<file path="src/rtl/tube_host_master.sv">
// Host-side Tube bus initiator: turns single-byte register commands into host bus cycles.
// It polls the status byte for R1-R4 before the data cycle, giving up after POLL_LIMIT polls.
module tube_host_master #(
    parameter int unsigned POLL_LIMIT = 255
) (
    input  logic       h_phi2,
    input  logic       h_rst_b,
    input  logic       cmd_valid,
    output logic       cmd_ready,
    input  logic       cmd_ctrl,
    input  logic [1:0] cmd_reg,
    input  logic       cmd_write,
    input  logic [7:0] cmd_wdata,
    output logic       rsp_valid,
    output logic [7:0] rsp_data,
    output logic       rsp_err,
    output logic [2:0] h_addr,
    output logic       h_cs_b,
    output logic       h_rdnw,
    output logic [7:0] h_data_out,
    input  logic [7:0] h_data_in,
    input  logic       h_irq_b,
    output logic       host_irq
);

    typedef enum logic [1:0] {StIdle, StPoll, StData} state_e;

    // A zero limit disables the abort path entirely.
    localparam bit         PollForever = (POLL_LIMIT == 0);
    localparam logic [7:0] PollLast    = 8'(POLL_LIMIT - 1);

    state_e     state_q, state_d;
    logic [7:0] poll_cnt_q, poll_cnt_d;
    logic [1:0] cmd_reg_q, cmd_reg_d;
    logic       cmd_write_q, cmd_write_d;
    logic [7:0] cmd_wdata_q, cmd_wdata_d;
    logic [2:0] h_addr_q, h_addr_d;
    logic       h_cs_b_q, h_cs_b_d;
    logic       h_rdnw_q, h_rdnw_d;
    logic [7:0] h_data_out_q, h_data_out_d;
    logic       rsp_valid_q, rsp_valid_d;
    logic [7:0] rsp_data_q, rsp_data_d;
    logic       rsp_err_q, rsp_err_d;
    logic       host_irq_q;
    logic       poll_ok;

    // Writes wait for "not full" (bit 6), reads for "data available" (bit 7).
    assign poll_ok = cmd_write_q ? h_data_in[6] : h_data_in[7];

    always_comb begin
        state_d      = state_q;
        poll_cnt_d   = poll_cnt_q;
        cmd_reg_d    = cmd_reg_q;
        cmd_write_d  = cmd_write_q;
        cmd_wdata_d  = cmd_wdata_q;
        h_addr_d     = h_addr_q;
        h_cs_b_d     = h_cs_b_q;
        h_rdnw_d     = h_rdnw_q;
        h_data_out_d = h_data_out_q;
        rsp_valid_d  = 1'b0;
        rsp_data_d   = 8'h00;
        rsp_err_d    = 1'b0;

        case (state_q)
            StIdle: begin
                h_cs_b_d = 1'b1;
                h_rdnw_d = 1'b1;
                if (cmd_valid) begin
                    cmd_reg_d   = cmd_reg;
                    cmd_write_d = cmd_write;
                    cmd_wdata_d = cmd_wdata;
                    poll_cnt_d  = 8'd0;
                    h_cs_b_d    = 1'b0;
                    if (cmd_ctrl) begin
                        state_d  = StData;
                        h_addr_d = 3'd0;
                        h_rdnw_d = !cmd_write;
                        if (cmd_write) begin
                            h_data_out_d = cmd_wdata;
                        end
                    end else begin
                        state_d  = StPoll;
                        h_addr_d = {cmd_reg, 1'b0};
                        h_rdnw_d = 1'b1;
                    end
                end
            end
            StPoll: begin
                if (poll_ok) begin
                    state_d  = StData;
                    h_addr_d = {cmd_reg_q, 1'b1};
                    h_rdnw_d = !cmd_write_q;
                    if (cmd_write_q) begin
                        h_data_out_d = cmd_wdata_q;
                    end
                end else if (!PollForever && (poll_cnt_q == PollLast)) begin
                    state_d     = StIdle;
                    h_cs_b_d    = 1'b1;
                    h_rdnw_d    = 1'b1;
                    rsp_valid_d = 1'b1;
                    rsp_err_d   = 1'b1;
                end else begin
                    poll_cnt_d = poll_cnt_q + 8'd1;
                end
            end
            StData: begin
                state_d     = StIdle;
                h_cs_b_d    = 1'b1;
                h_rdnw_d    = 1'b1;
                rsp_valid_d = 1'b1;
                rsp_data_d  = cmd_write_q ? 8'h00 : h_data_in;
            end
            default: begin
                state_d  = StIdle;
                h_cs_b_d = 1'b1;
                h_rdnw_d = 1'b1;
            end
        endcase
    end

    always_ff @(posedge h_phi2 or negedge h_rst_b) begin
        if (!h_rst_b) begin
            state_q      <= StIdle;
            poll_cnt_q   <= 8'd0;
            cmd_reg_q    <= 2'd0;
            cmd_write_q  <= 1'b0;
            cmd_wdata_q  <= 8'h00;
            h_addr_q     <= 3'd0;
            h_cs_b_q     <= 1'b1;
            h_rdnw_q     <= 1'b1;
            h_data_out_q <= 8'h00;
            rsp_valid_q  <= 1'b0;
            rsp_data_q   <= 8'h00;
            rsp_err_q    <= 1'b0;
            host_irq_q   <= 1'b0;
        end else begin
            state_q      <= state_d;
            poll_cnt_q   <= poll_cnt_d;
            cmd_reg_q    <= cmd_reg_d;
            cmd_write_q  <= cmd_write_d;
            cmd_wdata_q  <= cmd_wdata_d;
            h_addr_q     <= h_addr_d;
            h_cs_b_q     <= h_cs_b_d;
            h_rdnw_q     <= h_rdnw_d;
            h_data_out_q <= h_data_out_d;
            rsp_valid_q  <= rsp_valid_d;
            rsp_data_q   <= rsp_data_d;
            rsp_err_q    <= rsp_err_d;
            host_irq_q   <= !h_irq_b;
        end
    end

    assign cmd_ready  = (state_q == StIdle);
    assign rsp_valid  = rsp_valid_q;
    assign rsp_data   = rsp_data_q;
    assign rsp_err    = rsp_err_q;
    assign h_addr     = h_addr_q;
    assign h_cs_b     = h_cs_b_q;
    assign h_rdnw     = h_rdnw_q;
    assign h_data_out = h_data_out_q;
    assign host_irq   = host_irq_q;

endmodule

</file>
<file path="config.mk">
export PLATFORM = ihp-sg13g2
export DESIGN_NAME = tube_host_master
export DESIGN_NICKNAME = d
export VERILOG_FILES = /design/src/rtl/tube_host_master.sv
export SDC_FILE = /design/constraint.sdc
export NUM_CORES = 1
export LEC_CHECK = 0
export BUFFER_PORTS_ARGS = -buffer_cell sg13g2_buf_2
export CAP_MARGIN = 20
export CORE_MARGIN = 17
export CORE_UTILIZATION = 48
export CTS_CLUSTER_SIZE = 5
export DETAILED_ROUTE_END_ITERATION = 6
export GPL_TIMING_DRIVEN = 1
export PLACE_DENSITY = 0.84
export SETUP_SLACK_MARGIN = 0.4
export SYNTH_ARGS = -nofsm -noshare
export SYNTH_HDL_FRONTEND = slang
export SYNTH_SLANG_ARGS = --single-unit
</file>
<file path="constraint.sdc">
create_clock -name h_phi2 -period 0.93 [get_ports h_phi2]
set_input_delay 0.186 -clock h_phi2 [delete_from_list [all_inputs] [get_ports h_phi2]]
set_output_delay 0.186 -clock h_phi2 [all_outputs]
set_load 0.02 [all_outputs]
</file>
==> results of run 1 <==
flip-flops by register name, summed over array words and instances (netlist names), 2 cells and up:
signal,cells
h_data_out,8
poll_cnt_q,8
rsp_data,8
state_q,2
cmd_wdata_q,8
cmd_reg_q,2
h_addr,3
worst reg2reg max path, stage by stage, from the launching register on:
cell	delay, ps
dfrbpq_1	210
and4_1	190
buf_1	100
nand4_1	140
buf_2	130
or2_1	130
o21ai_1	80
metal layers:
layer / track usage (%) / part of all wire, % / vias to the layer above
Metal5: 0 / 0.33 / -
Metal4: 0.723 / 9.0 / 18
Metal3: 11.3 / 37 / 124
Metal2: 21.1 / 53 / 855
Metal1: - / - / 860
power groups by stage:
stage / clock network [W] / registers [W] / logic (W)
floorplan: 0 / 0.00381 / 0.000864
global placement: 0 / 0.00366 / 0.00152
detailed placement: 0 / 0.00368 / 0.00155
CTS: 0.000877 / 0.00374 / 0.00224
global route: 0.000971 / 0.00383 / 0.00270
finish: 0.000894 / 0.00380 / 0.00256
worst min-delay path by stage:
stage | to | slack, ps | cells past startpoint
2_1_floorplan | host_irq$_DFF_PN0_ | 240 | 1
3_3_place_gp | h_cs_b$_DFFE_PN1P_ | 280 | 2
3_5_place_dp | h_cs_b$_DFFE_PN1P_ | 290 | 2
4_1_cts | host_irq$_DFF_PN0_ | 50 | 2
5_1_grt | host_irq$_DFF_PN0_ | 40 | 2
6_report | host_irq$_DFF_PN0_ | 60 | 2
cell type report:
cell class	instances	area, µm²
Clock buffer	13	160
Clock inverter	3	16.3
Fill cell	250	1830
Inverter	9	58.1
Multi-Input combinational cell	106	1320
Sequential cell	45	2250
Timing Repair Buffer	123	1510
placed cells by master (no fill, tap or decap), types with 2 or more instances in the layout:
cell,count
a21oi_1,2
a21oi_2,6
a22oi_1,5
and2_1,9
and4_1,2
buf_1,57
buf_2,35
buf_4,11
buf_8,33
dfrbpq_1,20
dfrbpq_2,25
inv_1,9
inv_2,2
mux2_1,26
nand2_1,2
nand2_2,6
nand2b_2,2
nand3_1,5
nand4_1,2
nor2_1,6
nor2_2,10
nor2b_1,3
nor2b_2,2
nor3_1,2
o21ai_1,6
or2_1,2
xor2_1,4
logic make-up after synthesis:
family | share of synthesized area (%)
mux | 13.8
compound gates | 5.59
buf+inv | 3.36
xor+xnor | 1.63
simple gates | 13.8
flops | 61.8
stage by stage:
| stage | cells | total power (W) | setup TNS [ps] |
|---|---|---|---|
| after floorplan | 164 | 0.00467 | 0 |
| after global placement | 243 | 0.00518 | -458 |
| after detailed placement | 243 | 0.00523 | -650 |
| after CTS | 285 | 0.00686 | -415 |
| after global routing | 299 | 0.00751 | -3420 |
| final | 299 | 0.00725 | -2200 |
repair_timing:
action	in CTS	in global routing
hold endpoints to repair	0	0
pin swaps	22	15
setup endpoints to repair	69	69
gates resized for setup	53	35
setup buffers	26	14
==> flow_summary.ini, run 1 <==
[status]
status = complete, but fails checks
violations = negative setup slack

[critical_path]
worstPathArrival_ps = 1210
ff2ff_path_depth = 6
worstSetupStartpoint = poll_cnt_q[3]$_DFFE_PN0P_
worstSetupEndpoint = rsp_valid$_DFF_PN0_
cp_max_fo = 3
required_ps = 1030
start_kind = flop
slowest_delay_ps = 210
path_delay_family = simple AND/OR/NAND/NOR gates
crit_cells = 6
worstPathCellList = and4_1 > buf_1 > nand4_1 > buf_2 > or2_1 > o21ai_1
critical_path_buf_inv_count = 2
rr_startpoint = poll_cnt_q[3]$_DFFE_PN0P_
cp-end-kind = flop
cpMaxStageDelayCell = dfrbpq_1
r2r_end = rsp_valid$_DFF_PN0_
critPathKind = reg2reg
ff2ff_setup_slack_ps = -180

[power_and_ir_drop]
p_leak_nw = 176
p_switching_w = 0.00181
peakVddDrop_uv = 6530
power.density_mw_per_mm2 = 1360
p_seq_share_pct = 52.4
power.share.clock_pct = 12.3
power.share.switching_pct = 24.9
p_comb_share_pct = 35.3
internal_power_w = 0.00544

[detailed_routing]
vias = 1857
dr.pass1.iters = 4
via_per_inst = 6.21
ant_nets = 0
wl_per_cell_um = 30.3
drt_first_iter_violations = 167
metal4_length_um = 817
wl_metal3_um = 3390
metal2Wirelength_um = 4830
drt-total-wl_um = 9060
drc = 0

[die]
design.core.area_mm2 = 0.00715
dieArea_mm2 = 0.0144
die_x_um = 120
num_tap_cells = 0
start_util_pct = 49.9
die-height_um = 120
row_count = 22
num_io_pins = 49

[run]
drv_cap = 0

[global_routing]
grt-ovfl-total = 0
grt_pass1_vias = 1812
grt_use_total_pct = 7.97
antenna_found_initial = 0
grt_first_pass_wirelength_um = 12500
grt_max_degree = 9

[logic_synthesis]
synth_cell_types = 27
avgSynthCellArea_um2 = 21.8
synth_cells = 164
ys_ff_latch = 45
ys_warn_count = 1
syn-num-nets = 188
netlist.area_leader.share_pct = 61.8
seq_area_frac_synth_pct = 61.8
synth_ff_type = dfrbpq_1
synth_commonest_cells = 45 x dfrbpq_1, 26 x mux2_1, 14 x nor2_1
synth_area_leaders = dfrbpq_1 62%, mux2_1 13%, nor2_1 2.8%
yosysTopAreaCell = dfrbpq_1
synth_most_common_cell = dfrbpq_1
syn_area_mm2 = 0.00357

[cts]
cts_htree_levels = 3
postCtsHoldBufs = 0
cts_tree = built
cts_num_sinks = 45
cts_root_buf = buf_4
cts-buffers-inserted = 9
clock_latency_ps = 240
cts.clk_slew.worst_paths_ps = 50
cts.path.max_buffers = 2

[layout]
fin_area_mm2 = 0.00532
antenna_cells = 0
final_util_pct = 74.4
drive_gt1_share_pct = 45.2
synthToLayoutAreaGrowth_pct = 49.1
nets = 318

[sta]
timing.hold.ws_ps = 63.0
slew_viol_final = 0
rsz0062_at_grt = yes
relSlewSlack_pct = 91.1
hold_violations = 0
period_share_pct = 119
fin_ws_ps = -177
worst_pin_slew_ps = 222
skew_ps = 14.1
clock.fmax_mhz = 903
setup_violations = 23
min_period_ps = 1110
drv_fanout = 0

[worst_hold_path]
hp-start = h_irq_b
hold_path_class = in2reg

[placement]
place_area_mm2 = 0.00427
place_hpwl_um = 4720
dp_slack_ps = -79.7
gp_congestion = 0.467
portBuffers = 48
(Power assumes the default switching activity.)
==> run 2, diff against run 1 <==
--- a/config.mk
+++ b/config.mk
@@ -12,6 +12,7 @@
 export CTS_CLUSTER_SIZE = 5
 export DETAILED_ROUTE_END_ITERATION = 6
 export GPL_TIMING_DRIVEN = 1
+export MAX_ROUTING_LAYER = Metal4
 export PLACE_DENSITY = 0.84
 export SETUP_SLACK_MARGIN = 0.4
 export SYNTH_ARGS = -nofsm -noshare
==> run 2 against run 1 <==
Against the previous run: the run still ends with negative setup slack unresolved; final area rose by 0.14%; sequential power barely moved; final cell count rose by 0.33%; worst setup slack improved by 48 ps; combinational power barely moved; fmax rose by 4.5%; register-to-register slack improved by 50 ps; highest routed layer is now Metal4.
==> flow_summary.ini, run 2 (synthesis gave the netlist of run 1 again) <==
[power_and_ir_drop]
p_switching_w = 0.00176
peakVddDrop_uv = 12500
p_comb_share_pct = 35.0
p_leak_nw = 175
p_seq_share_pct = 52.6
fin_total_pwr_w = 0.00721
power.density_mw_per_mm2 = 1350
power.share.switching_pct = 24.4
power.share.clock_pct = 12.4
internal_power_w = 0.00545

[die]
start_util_pct = 49.9
num_tap_cells = 0
design.core.area_mm2 = 0.00715
row_count = 22
die-height_um = 120
dieArea_mm2 = 0.0144
num_io_pins = 49
die_x_um = 120

[placement]
portBuffers = 48
dp_slack_ps = -79.7
gp_congestion = 0.576
place_area_mm2 = 0.00427
place_inst = 243
place_hpwl_um = 4720

[detailed_routing]
drc = 0
vias = 1792
drt_first_iter_violations = 156
drt-total-wl_um = 8710
ant_nets = 0
via_per_inst = 5.97
wl_per_cell_um = 29.0
dr.pass1.iters = 4

[global_routing]
grt_first_pass_wirelength_um = 12500
gr-usage-metal4_pct = 0.822
grt_use_total_pct = 11.0
grt_pass1_vias = 1833
grt_max_degree = 9
antenna_found_initial = 0
grt_use_metal2_pct = 21.0
metal3_usage_pct = 11.3
grt-ovfl-total = 0
grt.busiest_layer = Metal2

[sta]
slew_viol_final = 0
hold_violations = 0
fin_ws_ps = -129
skew_ps = 12.8
worst_pin_slew_ps = 223
drv_fanout = 0
clock.fmax_mhz = 944
setup_violations = 23
rsz0062_at_grt = yes
min_period_ps = 1060
relSlewSlack_pct = 91.1
period_share_pct = 114

[critical_path]
required_ps = 1030
rr_startpoint = poll_cnt_q[6]$_DFFE_PN0P_
critical_path_buf_inv_count = 2
start_kind = flop
ff2ff_setup_slack_ps = -130
worstPathArrival_ps = 1160
worstPathCellList = and4_1 > buf_1 > nand4_1 > buf_2 > or2_1 > o21ai_1
cp-end-kind = flop
cpMaxStageDelayCell = dfrbpq_1
critPathKind = reg2reg
slowest_delay_ps = 220
cp_max_fo = 3
path_delay_family = simple AND/OR/NAND/NOR gates
worstSetupStartpoint = poll_cnt_q[6]$_DFFE_PN0P_

[layout]
fin_area_mm2 = 0.00533
synthToLayoutAreaGrowth_pct = 49.3
final_cells = 300
fill_cells = 253
mostFrequentLayoutCells = 58 x buf_1, 35 x buf_2, 33 x buf_8
drive_gt1_share_pct = 45.0
final_util_pct = 74.5
antenna_cells = 0
final_common_cell = buf_1
nets = 319

[run]
drv_cap = 0

[status]
status = complete, but fails checks
violations = negative setup slack

[worst_hold_path]
hold_path_class = in2reg
hp-start = h_irq_b

[cts]
cts_root_buf = buf_4
clock_latency_ps = 230
cts.path.max_buffers = 2
cts.clk_slew.worst_paths_ps = 60
cts_tree = built
cts-buffers-inserted = 9
cts_htree_levels = 3
postCtsHoldBufs = 0
cts_num_sinks = 45
==> run 2: cell types whose count changed in the layout (fill, tap and decap cells not counted), sizes merged <==
cell  delta
buf      +1
==> run 2: cell type report <==
cell class / instances / area (µm²) / share of cell area, %
clock inverter: 3 / 16.3 / 0.307
clock buffer: 13 / 160 / 3.00
multi-input combinational: 106 / 1320 / 24.9
inverter: 9 / 58.1 / 1.09
sequential: 45 / 2250 / 42.2
timing repair buffer: 124 / 1520 / 28.5
==> run 2: routing by layer <==
layer | part of all wire [%] | wire [µm] | vias up
Metal1 | - | - | 864
Metal2 | 54 | 4710 | 834
Metal3 | 38 | 3310 | 94
Metal4 | 8.0 | 699 | 0
Metal5 | 0 | 0 | -
==> run 2: final timing paths <==
kind | cells after the start | endpoint
max in group asynchronous | 2 | cmd_reg_q[1]$_DFFE_PN0P_
worst max-delay path | 6 | rsp_valid$_DFF_PN0_
worst min-delay path | 2 | host_irq$_DFF_PN0_
min in group asynchronous | 1 | poll_cnt_q[0]$_DFFE_PN0P_
worst min register to register | 1 | cmd_wdata_q[2]$_DFFE_PN0P_
worst max register to register | 6 | rsp_valid$_DFF_PN0_
==> run 2: power by group through the flow <==
| stage | Clock, W | Sequential [W] | Combinational, W |
|---|---|---|---|
| 4_1_cts | 0.000877 | 0.00374 | 0.00224 |
| 5_1_grt | 0.000983 | 0.00383 | 0.00268 |
| 6_report | 0.000890 | 0.00379 | 0.00253 |
| 3_3_place_gp | 0 | 0.00366 | 0.00152 |
| 2_1_floorplan | 0 | 0.00381 | 0.000864 |
| 3_5_place_dp | 0 | 0.00368 | 0.00155 |
==> run 2: worst reg2reg max path: cells and delay by family, from the launching register on <==
family          cells  stage delay [ps]
compound gates      1               80
flops               1              220
buf+inv             2              200
simple gates        3              420
==> run 2: timing repair <==
item,CTS,global route
setup buffers,26,15
endpoints found under the setup margin,69,69
pin swaps,22,15
gates resized for setup,53,35
==> run 2: stage by stage <==
step	setup TNS (ps)	hold WS, ps
after floorplan	0	237
after global placement	-458	283
after detailed placement	-650	288
after CTS	-415	52.3
after global routing	-3470	38.9
final	-1850	63.4
